## config.mk

```make
export PLATFORM = ihp-sg13g2
export DESIGN_NAME = alu_arbiter
export DESIGN_NICKNAME = d
export VERILOG_FILES = /design/src/rtl/alu_arbiter.sv
export SDC_FILE = /design/constraint.sdc
export NUM_CORES = 1
export LEC_CHECK = 0
export BUFFER_PORTS_ARGS = -buffer_cell sg13g2_buf_4
export CAP_MARGIN = 10
export CORE_ASPECT_RATIO = 1.5
export CORE_MARGIN = 24
export CORE_UTILIZATION = 50
export CTS_CLUSTER_DIAMETER = 40
export DETAILED_ROUTE_END_ITERATION = 7
export GPL_TIMING_DRIVEN = 1
export HOLD_SLACK_MARGIN = 0.12
export PLACE_DENSITY = 0.89
export SETUP_SLACK_MARGIN = 0.3
export SKIP_CTS_REPAIR_TIMING = 1
export SLEW_MARGIN = 5
export SYNTH_ARGS = -nofsm -noshare
export SYNTH_HDL_FRONTEND = slang
export SYNTH_SLANG_ARGS = --single-unit
```

## constraint.sdc

```tcl
create_clock -name clk -period 1.94 [get_ports clk]
set_clock_uncertainty 0.15 [all_clocks]
set_input_delay 0.194 -clock clk [delete_from_list [all_inputs] [get_ports clk]]
set_output_delay 0.194 -clock clk [all_outputs]
set_load 0.02 [all_outputs]
```

## src/rtl/alu_arbiter.sv

```systemverilog
// Round-robin arbiter sharing one combinational alu16 between two valid/ready requesters.
// One command in flight; result returned on a single tagged response channel.
module alu_arbiter #(
    parameter int unsigned ALU_LAT = 1,
    parameter int unsigned WIDTH   = 16
) (
    input  logic             clk,
    input  logic             reset,
    input  logic             req0_valid,
    output logic             req0_ready,
    input  logic [3:0]       req0_opcode,
    input  logic [WIDTH-1:0] req0_a,
    input  logic [WIDTH-1:0] req0_b,
    input  logic             req0_cin,
    input  logic             req1_valid,
    output logic             req1_ready,
    input  logic [3:0]       req1_opcode,
    input  logic [WIDTH-1:0] req1_a,
    input  logic [WIDTH-1:0] req1_b,
    input  logic             req1_cin,
    output logic             rsp_valid,
    input  logic             rsp_ready,
    output logic             rsp_id,
    output logic [WIDTH-1:0] rsp_result,
    output logic             rsp_cout,
    output logic             rsp_err,
    output logic [WIDTH-1:0] alu_a,
    output logic [WIDTH-1:0] alu_b,
    output logic [3:0]       alu_sel,
    output logic             alu_cin,
    input  logic [WIDTH-1:0] alu_result,
    input  logic             alu_cout
);

    localparam int unsigned CW = 4;

    typedef enum logic [1:0] {IDLE, ISSUE, RESP} state_t;

    state_t          state;
    logic [CW-1:0]   cnt;
    logic            last_grant;
    logic            grant_any;
    logic            grant_id;
    logic [3:0]      win_op;
    logic [WIDTH-1:0] win_a;
    logic [WIDTH-1:0] win_b;
    logic            win_cin;

    function automatic logic op_legal(input logic [3:0] op);
        return (op == 4'b0000) || (op == 4'b0001) || (op == 4'b0101) ||
               (op == 4'b0110) || (op == 4'b0111);
    endfunction

    // Grant: lone requester wins; on contention the one not served last wins.
    always_comb begin
        grant_any  = req0_valid | req1_valid;
        grant_id   = (req0_valid & req1_valid) ? ~last_grant : req1_valid;
        req0_ready = ~reset & (state == IDLE) & grant_any & ~grant_id;
        req1_ready = ~reset & (state == IDLE) & grant_any & grant_id;
        win_op     = grant_id ? req1_opcode : req0_opcode;
        win_a      = grant_id ? req1_a      : req0_a;
        win_b      = grant_id ? req1_b      : req0_b;
        win_cin    = grant_id ? req1_cin    : req0_cin;
    end

    always_ff @(posedge clk) begin
        if (reset) begin
            state      <= IDLE;
            cnt        <= '0;
            last_grant <= 1'b1;
            rsp_valid  <= 1'b0;
            rsp_id     <= 1'b0;
            rsp_result <= '0;
            rsp_cout   <= 1'b0;
            rsp_err    <= 1'b0;
            alu_a      <= '0;
            alu_b      <= '0;
            alu_sel    <= '0;
            alu_cin    <= 1'b0;
        end else begin
            case (state)
                IDLE: begin
                    if (grant_any) begin
                        alu_sel    <= win_op;
                        alu_a      <= win_a;
                        alu_b      <= win_b;
                        alu_cin    <= win_cin;
                        rsp_id     <= grant_id;
                        last_grant <= grant_id;
                        if (op_legal(win_op)) begin
                            cnt   <= CW'(ALU_LAT - 1);
                            state <= ISSUE;
                        end else begin
                            // Illegal opcode skips the ALU entirely.
                            rsp_result <= '0;
                            rsp_cout   <= 1'b0;
                            rsp_err    <= 1'b1;
                            rsp_valid  <= 1'b1;
                            state      <= RESP;
                        end
                    end
                end
                ISSUE: begin
                    if (cnt == '0) begin
                        rsp_result <= alu_result;
                        rsp_cout   <= alu_cout;
                        rsp_err    <= 1'b0;
                        rsp_valid  <= 1'b1;
                        state      <= RESP;
                    end else begin
                        cnt <= cnt - CW'(1);
                    end
                end
                RESP: begin
                    if (rsp_ready) begin
                        rsp_valid <= 1'b0;
                        state     <= IDLE;
                    end
                end
                default: state <= IDLE;
            endcase
        end
    end

endmodule

```

# Word-level counts from Yosys, hierarchy flattened
# Cells that the tools add are included.
[word_totals]
register_bits = 64
out_inout_bits = 59
word_cells = 77
input_bits = 96
[op_classes]
n_reduce_logical = 14
n_eq_ne = 12
bitwise_logic = 9
mux = 29
add_sub_neg = 1
[op_table]
columns = ["operator", "count"]
rows = [
  ["$mux W16", 5],
  ["$pmux W16 S2", 1],
  ["$mux W4", 4],
  ["$eq A4 B3 Y1 const B", 3],
  ["$mux W1", 10],
  ["$ne A2 B2 Y1 const B", 5],
  ["$logic_not A4 Y1", 2],
  ["$mux W2", 4],
  ["$pmux W4 S2", 1],
  ["$reduce_and A4 Y1", 2],
  ["$pmux W2 S3", 1],
  ["$and A1 B1 Y1", 5],
  ["$reduce_and A5 Y1", 1],
  ["$eq A4 B1 Y1 const B", 1],
  ["$logic_or A1 B1 Y1", 4],
  ["$pmux W1 S2", 2],
  ["$sub A4 B1 Y4 const B", 1],
  ["$not A1 Y1", 3],
  ["$pmux W1 S3", 1],
  ["$reduce_and A3 Y1", 1],
  ["$reduce_bool A3 Y1", 1],
  ["$eq A2 B1 Y1 const B", 1],
  ["$eq A2 B2 Y1 const B", 1],
  ["$logic_not A2 Y1", 1],
  ["4 further kinds", 4],
]

# Logic depth before layout (Yosys ltp)
# Gate-level depths: netlist of the first run.
[logic_depth]
depth_word = 11
mapped_depth = 7
mapped_depth_nobuf = 5

# Least setup slack after synthesis of the first run
# No wires, ideal clock.
[synth_timing]
kind = "register to output"
start = "reg state[0]"
end = "out req0_ready"
path_buffers = 3
required_time_ns = 1.596
stages_incl_launch_ff = 7
slack_ns = 0.604
arrival_time_ns = 0.992
path_cell_list = "dfrbpq_1 > buf_8 > nor2_1 > nand2b_1 > buf_2 > buf_2 > nor3_1"
[synth_via]
elab_chain_len = 4
[synth_rtl]
columns = ["element", "line", "rtl"]
rows = [
  ["from (decl)", "39", "state_t state;"],
  ["from (signal assigned)", "68", "state <= IDLE;"],
  ["from (signal assigned)", "92", "state <= ISSUE;"],
  ["from (signal assigned)", "99", "state <= RESP;"],
  ["$logic_not A2 Y1", "58", "req0_ready = ~reset & (state == IDLE) & grant_any & ~grant_id;"],
  ["$and A1 B1 Y1 (3 in a row)", "58", ""],
  ["to (decl)", "10", "output logic req0_ready,"],
]
# No other way between the ends.

# Worst setup path in the final report of the first run
[layout_timing]
start = "reg last_grant"
end = "reg alu_b[3]"
[layout_via]
elab_chain_len = 3
[layout_rtl]
columns = ["element", "line", "rtl"]
rows = [
  ["from (decl)", "41", "logic last_grant;"],
  ["from (signal assigned)", "89", "last_grant <= grant_id;"],
  ["$not A1 Y1", "57", "grant_id = (req0_valid & req1_valid) ? ~last_grant : req1_valid;"],
  ["$mux W1", "57", ""],
  ["$mux W16", "62", "win_b = grant_id ? req1_b : req0_b;"],
  ["to (signal assigned)", "86", "alu_b <= win_b;"],
  ["to (decl)", "28", "output logic [WIDTH-1:0] alu_b,"],
]
# No other way between the ends.
# A chain may end at the register's enable or synchronous reset.

==> run_results.csv, run 1 <==
group,metric,value,unit
yosys,synth_area,6394,um^2
yosys,yosysUniqueCellTypes,29,
outcome,status,"finished with violations",
grt,grt_pass1_vias,3459,
timing,final_hold_viol_count,0,
detailed_routing,metal4_wirelength,3043,um
yosys,syn_area_per_cell,16.52,um^2
cells_and_area,multi_input_area,2827,um^2
clock_network,cts_sinks,64,
timing,rsz0062_at_grt,"false",
critical_path,crit_arrival,1.72,ns
cells_and_area,final_core_utilization,90.25,%
critical_path,cp-end-kind,"register",
cells_and_area,nFillCells,311,
yosys,yosysWarnings,1,
floorplanning,fp.coreArea,12190,um^2
power,p_leak,0.2074,uW
placement,post-place-ws,0.3877,ns
placement,gp_congestion,0.5859,
critical_path,crit_path_start_kind,"register",
critical_path,worstPathMaxFanout,6,
timing,tightest_slew,0.2937,ns
critical_path,critPathLaunch,"last_grant",
power,vdd_drop_max,3.399,mV
cells_and_area,drive_gt1_share,26.41,%
detailed_routing,drtPass1Iterations,4,
yosys,ys_seq_area_share,49.04,%
detailed_routing,wl_metal3,10060,um
timing,fmax,602.5,MHz
detailed_routing,drt_iter0_markers,511,
yosys,synthCells,387,
yosys,ys_ff_latch,64,
grt,grt_max_degree,17,
power,power_density,362.8,nW/um^2
detailed_routing,vias_per_cell,6.216,
detailed_routing,wirelength,25680,um
floorplanning,die_x,140.3,um
clock_network,cts_root_buf,"buf_4",
detailed_routing,via_count,4519,
detailed_routing,ant_nets,0,
critical_path,cp.required,2.00,ns
detailed_routing,post_drt_wl_per_cell,35.32,um
run,cap_violations,0,
floorplanning,ios,155,
hold_path,min-delay-start,"rsp_result[7]",
critical_path,crit_type,"register to register",
timing,tns,0,ns
floorplanning,die_h,186.5,um
grt,gr-usage-all-layers,8.873,%
cells_and_area,layout.nets,825,
outcome,failed_checks,"fanout limit",
placement,hpwl,14010,um
cells_and_area,layout_commonest_cell,"buf_4",
cells_and_area,seqCellArea,3135,um^2
timing,drv_slew,0,
detailed_routing,drc_errors,0,
timing,post-route-min-period,1.660,ns
critical_path,rr_startpoint,"last_grant",
grt,antenna_found_initial,0,
timing,drv_fanout,1,
grt,grt_overflow,0,
clock_network,cts_tree,"built",
detailed_routing,wl_metal2,12530,um
cells_and_area,final_cell_mix,"buf_4, dlygate4sd3_1, nor2_1",
floorplanning,start_util,52.44,%
floorplanning,rows,35,
hold_path,hold_path_class,"register to register",
clock_network,clk_path_buf_depth,2,
grt,grt_pass1_wl,24900,um
timing,setup_viol_count_final,0,
clock_network,clk_pin_slew_worst_paths,0.03,ns
floorplanning,die_area,26170,um^2
cells_and_area,syn_to_final_growth,72.10,%
cells_and_area,insertedDiodeCount,0,
timing,relSlewSlack,88.29,%
clock_network,numCtsBuffers,17,
clock_network,cts_max_level,4,
floorplanning,taps,0,
yosys,ys.flop_type,"dfrbpq_1",
clock_network,clkLatencyLatePin,0.33,ns
timing,layout_setup_ws,0.2801,ns
placement,place.port_buffers,154,
timing,post-route-period-util,85.56,%
==> metal layers <==
| metal | global-route usage (%) | part of all wire (%) | vias up |
|---|---|---|---|
| Metal1 | - | - | 1996 |
| Metal2 | 23.36 | 49 | 2168 |
| Metal3 | 13.05 | 39 | 349 |
| Metal4 | 0.3947 | 12 | 6 |
| Metal5 | 0 | 0.18 | - |
==> power breakdown <==
| part | switching (uW) | internal (uW) | total, uW |
|---|---|---|---|
| combinational | 493 | 477 | 970 |
| sequential | 68.6 | 1950 | 2020 |
| clock | 383 | 620 | 1000 |
==> worst max-delay path: stages (launching register included) <==
cell           delay, ns
dfrbpq_1            0.21
nand2_1             0.10
and2_1              0.18
buf_1               0.17
mux2_1              0.19
dlygate4sd3_1       0.38
nor2_1              0.09
nor3_1              0.06
==> metrics by stage <==
step                cells  hold slack [ns]  area, um^2  total power (uW)
CTS                   628          -0.1465        9411              3741
detailed placement    611           0.1370        9019              2763
finish                727           0.1601       11000              3993
global placement      611           0.1321        9019              2734
floorplan             450           0.1271        6851              2415
global route          727           0.1819       11000              4122
==> registers in the layout, indices dropped and copies added (netlist names) <==
register,flops
alu_a,16
alu_b,16
alu_cin,1
alu_sel,4
cnt,4
last_grant,1
rsp_cout,1
rsp_err,1
rsp_id,1
rsp_result,16
rsp_valid,1
state,2
==> logic make-up after synthesis <==
| kind of cell | count (synthesis) | share of synthesized area, % |
|---|---|---|
| other | 1 | 0.1135 |
| flip-flops | 64 | 49.04 |
| AO/OA/AOI/OAI | 54 | 9.421 |
| buffers and inverters | 48 | 6.839 |
| multiplexers | 37 | 10.50 |
| AND/OR/NAND/NOR | 183 | 24.09 |
==> final timing paths <==
check | end | slack [ns] | depth (start not counted)
hold reg to reg | rsp_result[7] | 0.16 | 2
hold / removal | rsp_result[7] | 0.16 | 2
setup / recovery | alu_b[3] | 0.28 | 7
setup reg to reg | alu_b[3] | 0.28 | 7
==> area by class of cell <==
type	instances	share of cell area, %
timing repair buffer	289	37.10
inverter	19	0.9398
multi-input combinational	274	25.69
tie	64	4.221
clock buffer	17	3.561
sequential	64	28.49
==> synthesized netlist by cell type (2+ instances only) <==
master,count,area share (%)
nand2b_1,8,1.1
nor4_1,2,0.34
nor2b_1,3,0.43
buf_8,6,2.2
buf_2,10,1.4
and3_1,3,0.60
mux2_1,37,10
o21ai_1,5,0.71
nand2_2,9,1.5
a221oi_1,19,4.3
inv_1,19,1.6
nor2_1,83,9.4
nand2_1,13,1.5
and2_1,5,0.71
dfrbpq_1,64,49
or2_2,3,0.51
nand3_1,3,0.43
buf_1,12,1.4
a21o_1,2,0.40
nor3_1,46,6.5
a21oi_1,27,3.8
(Power assumes the default switching activity.)
==> inputs of run 2 (changes only) <==
clock period = 1.9 ns   (was 1.94 ns; I/O delays follow)
==> run 2 against run 1 <==
The flow still finishes with violations (fanout limit). Die area stayed put. First-iteration DRC count is 23% lower. Sequential power is 2% higher. Cell count rose by 0.14%. Clock-buffer cell count unchanged. Core utilization is essentially flat. Via count is 0.38% higher. Critical path type is now register to output port.
==> run_results.csv, run 2 (synthesized netlist as in run 1, its figures left out) <==
group,metric,value,unit
power,power.switching,975.3,uW
detailed_routing,wl_metal3,9663,um
timing,layout_setup_ws,0.1941,ns
power,seq_power_share,50.4,%
power,p_int,3112,uW
placement,hpwl,13920,um
clock_network,clk_pin_slew_worst_paths,0.03,ns
grt,grt_pass1_vias,3475,
critical_path,r2r-end,"alu_a[9]",
detailed_routing,vias_per_cell,6.231,
hold_path,hold-path-cell-count,2,
floorplanning,ios,155,
hold_path,whs_endpoint,"rsp_err",
clock_network,clkLatencyLatePin,0.33,ns
timing,rsz0062_at_grt,"true",
power,switching_share,23.86,%
grt,grt_pass1_wl,24400,um
timing,post-route-period-util,89.78,%
timing,post-route-min-period,1.706,ns
hold_path,hold_path_class,"register to register",
cells_and_area,stdcell_count,728,
cells_and_area,layout.nets,826,
critical_path,crit_arrival,1.37,ns
power,total_power,4087,uW
cells_and_area,syn_to_final_growth,72.16,%
power,pwr-share-clk,25.5,%
power,vdd_drop_max,4.285,mV
clock_network,cts_sinks,64,
power,combPwrFrac,24.1,%
critical_path,crit_type,"register to output port",
detailed_routing,metal4_wirelength,3011,um
grt,gr-usage-all-layers,8.629,%
placement,placedCellCount,612,
timing,drv_fanout,1,
floorplanning,start_util,52.44,%
timing,setup_viol_count_final,0,
outcome,failed_checks,"fanout limit",
detailed_routing,wirelength,25000,um
critical_path,worstPathMaxFanout,6,
detailed_routing,drtPass1Iterations,4,
floorplanning,fp.coreArea,12190,um^2
placement,place.port_buffers,154,
cells_and_area,layout_commonest_cell,"buf_4",
power,p_leak,0.2129,uW
timing,drv_slew,0,
cells_and_area,multi_input_area,2827,um^2
critical_path,cp.required,1.56,ns
critical_path,crit_path_start_kind,"register",
critical_path,rr_startpoint,"last_grant",
critical_path,rr_worst_depth,7,
cells_and_area,insertedDiodeCount,0,
grt,grt_max_degree,17,
floorplanning,rows,35,
timing,final_hold_viol_count,0,
run,cap_violations,0,
grt,grt_overflow,0,
clock_network,cts_tree,"built",
clock_network,numCtsBuffers,17,
hold_path,min-delay-start,"rsp_err",
clock_network,cts_root_buf,"buf_4",
floorplanning,die_x,140.3,um
critical_path,r2r_slack,0.26,ns
detailed_routing,wl_metal2,12320,um
clock_network,clk_path_buf_depth,2,
timing,tns,0,ns
cells_and_area,drive_gt1_share,26.10,%
cells_and_area,nFillCells,279,
timing,tightest_slew,0.2804,ns
placement,gp_congestion,0.5844,
detailed_routing,ant_nets,0,
timing,relSlewSlack,88.82,%
cells_and_area,seqCellArea,3135,um^2
timing,fmax,586.2,MHz
grt,antenna_found_initial,0,
power,power_density,371.3,nW/um^2
cells_and_area,final_cell_mix,"buf_4, dlygate4sd3_1, nor2_1",
placement,post-place-ws,0.4023,ns
cells_and_area,top_regs,"alu_a (16), alu_b (16), rsp_result (16)",
detailed_routing,drt_iter0_markers,393,
detailed_routing,via_count,4536,
floorplanning,die_h,186.5,um
detailed_routing,drc_errors,0,
clock_network,cts_max_level,4,
floorplanning,taps,0,
detailed_routing,post_drt_wl_per_cell,34.34,um
critical_path,cp-end-kind,"output port",
floorplanning,die_area,26170,um^2
outcome,status,"finished with violations",
-- run 2: cell count changes in the layout (fill, tap and decap cells not counted) --
cell	before	now
buf_1	37	40
buf_2	3	1
-- run 2: area by class of cell --
class,count,share of cell area [%]
Timing Repair Buffer,290,37.12
Sequential cell,64,28.48
Multi-Input combinational cell,274,25.68
Tie cell,64,4.220
Clock buffer,17,3.560
Inverter,19,0.9395
-- run 2: worst max-delay path by stage --
stage                     startpoint  cells past startpoint  slack (ns)          to
after CTS                   state[0]                      5        0.06  req0_ready
after detailed placement    state[0]                      6        0.40    alu_b[5]
after floorplan             state[0]                      6        0.57  req0_ready
final                     last_grant                      5        0.19  req0_ready
after global routing      last_grant                      5        0.10  req0_ready
after global placement      state[0]                      5        0.42  req0_ready
-- run 2: layer usage --
metal   vias up  global-route usage, %  part of all wire [%]
Metal2     2179                  22.55                    49
Metal1     1994                      -                     -
Metal5        -                      0                 0.024
Metal3      355                  13.07                    39
Metal4        8                0.05382                    12
-- run 2: critical path: stages (launching register included) --
cell	delay, ns
dfrbpq_1	0.20
nand2_1	0.14
and2_1	0.19
buf_1	0.15
nor3_1	0.18
buf_4	0.17
-- run 2: stage by stage --
| step | utilization (%) | area [um^2] | hold WS [ns] |
|---|---|---|---|
| floorplan | - | 6851 | 0.1271 |
| global placement | 73.99 | 9021 | 0.1358 |
| detailed placement | 73.99 | 9021 | 0.1344 |
| CTS | 77.20 | 9413 | -0.1122 |
| global route | 90.28 | 11010 | 0.1743 |
| finish | 90.28 | 11010 | 0.1514 |
-- run 2: power by group through the flow --
| stage | clock [uW] | combinational [uW] | sequential [uW] |
|---|---|---|---|
| after global routing | 1090 | 1050 | 2070 |
| after detailed placement | 0 | 758 | 2060 |
| after global placement | 0 | 735 | 2060 |
| after CTS | 1010 | 763 | 2050 |
| final | 1040 | 987 | 2060 |
| after floorplan | 0 | 349 | 2120 |
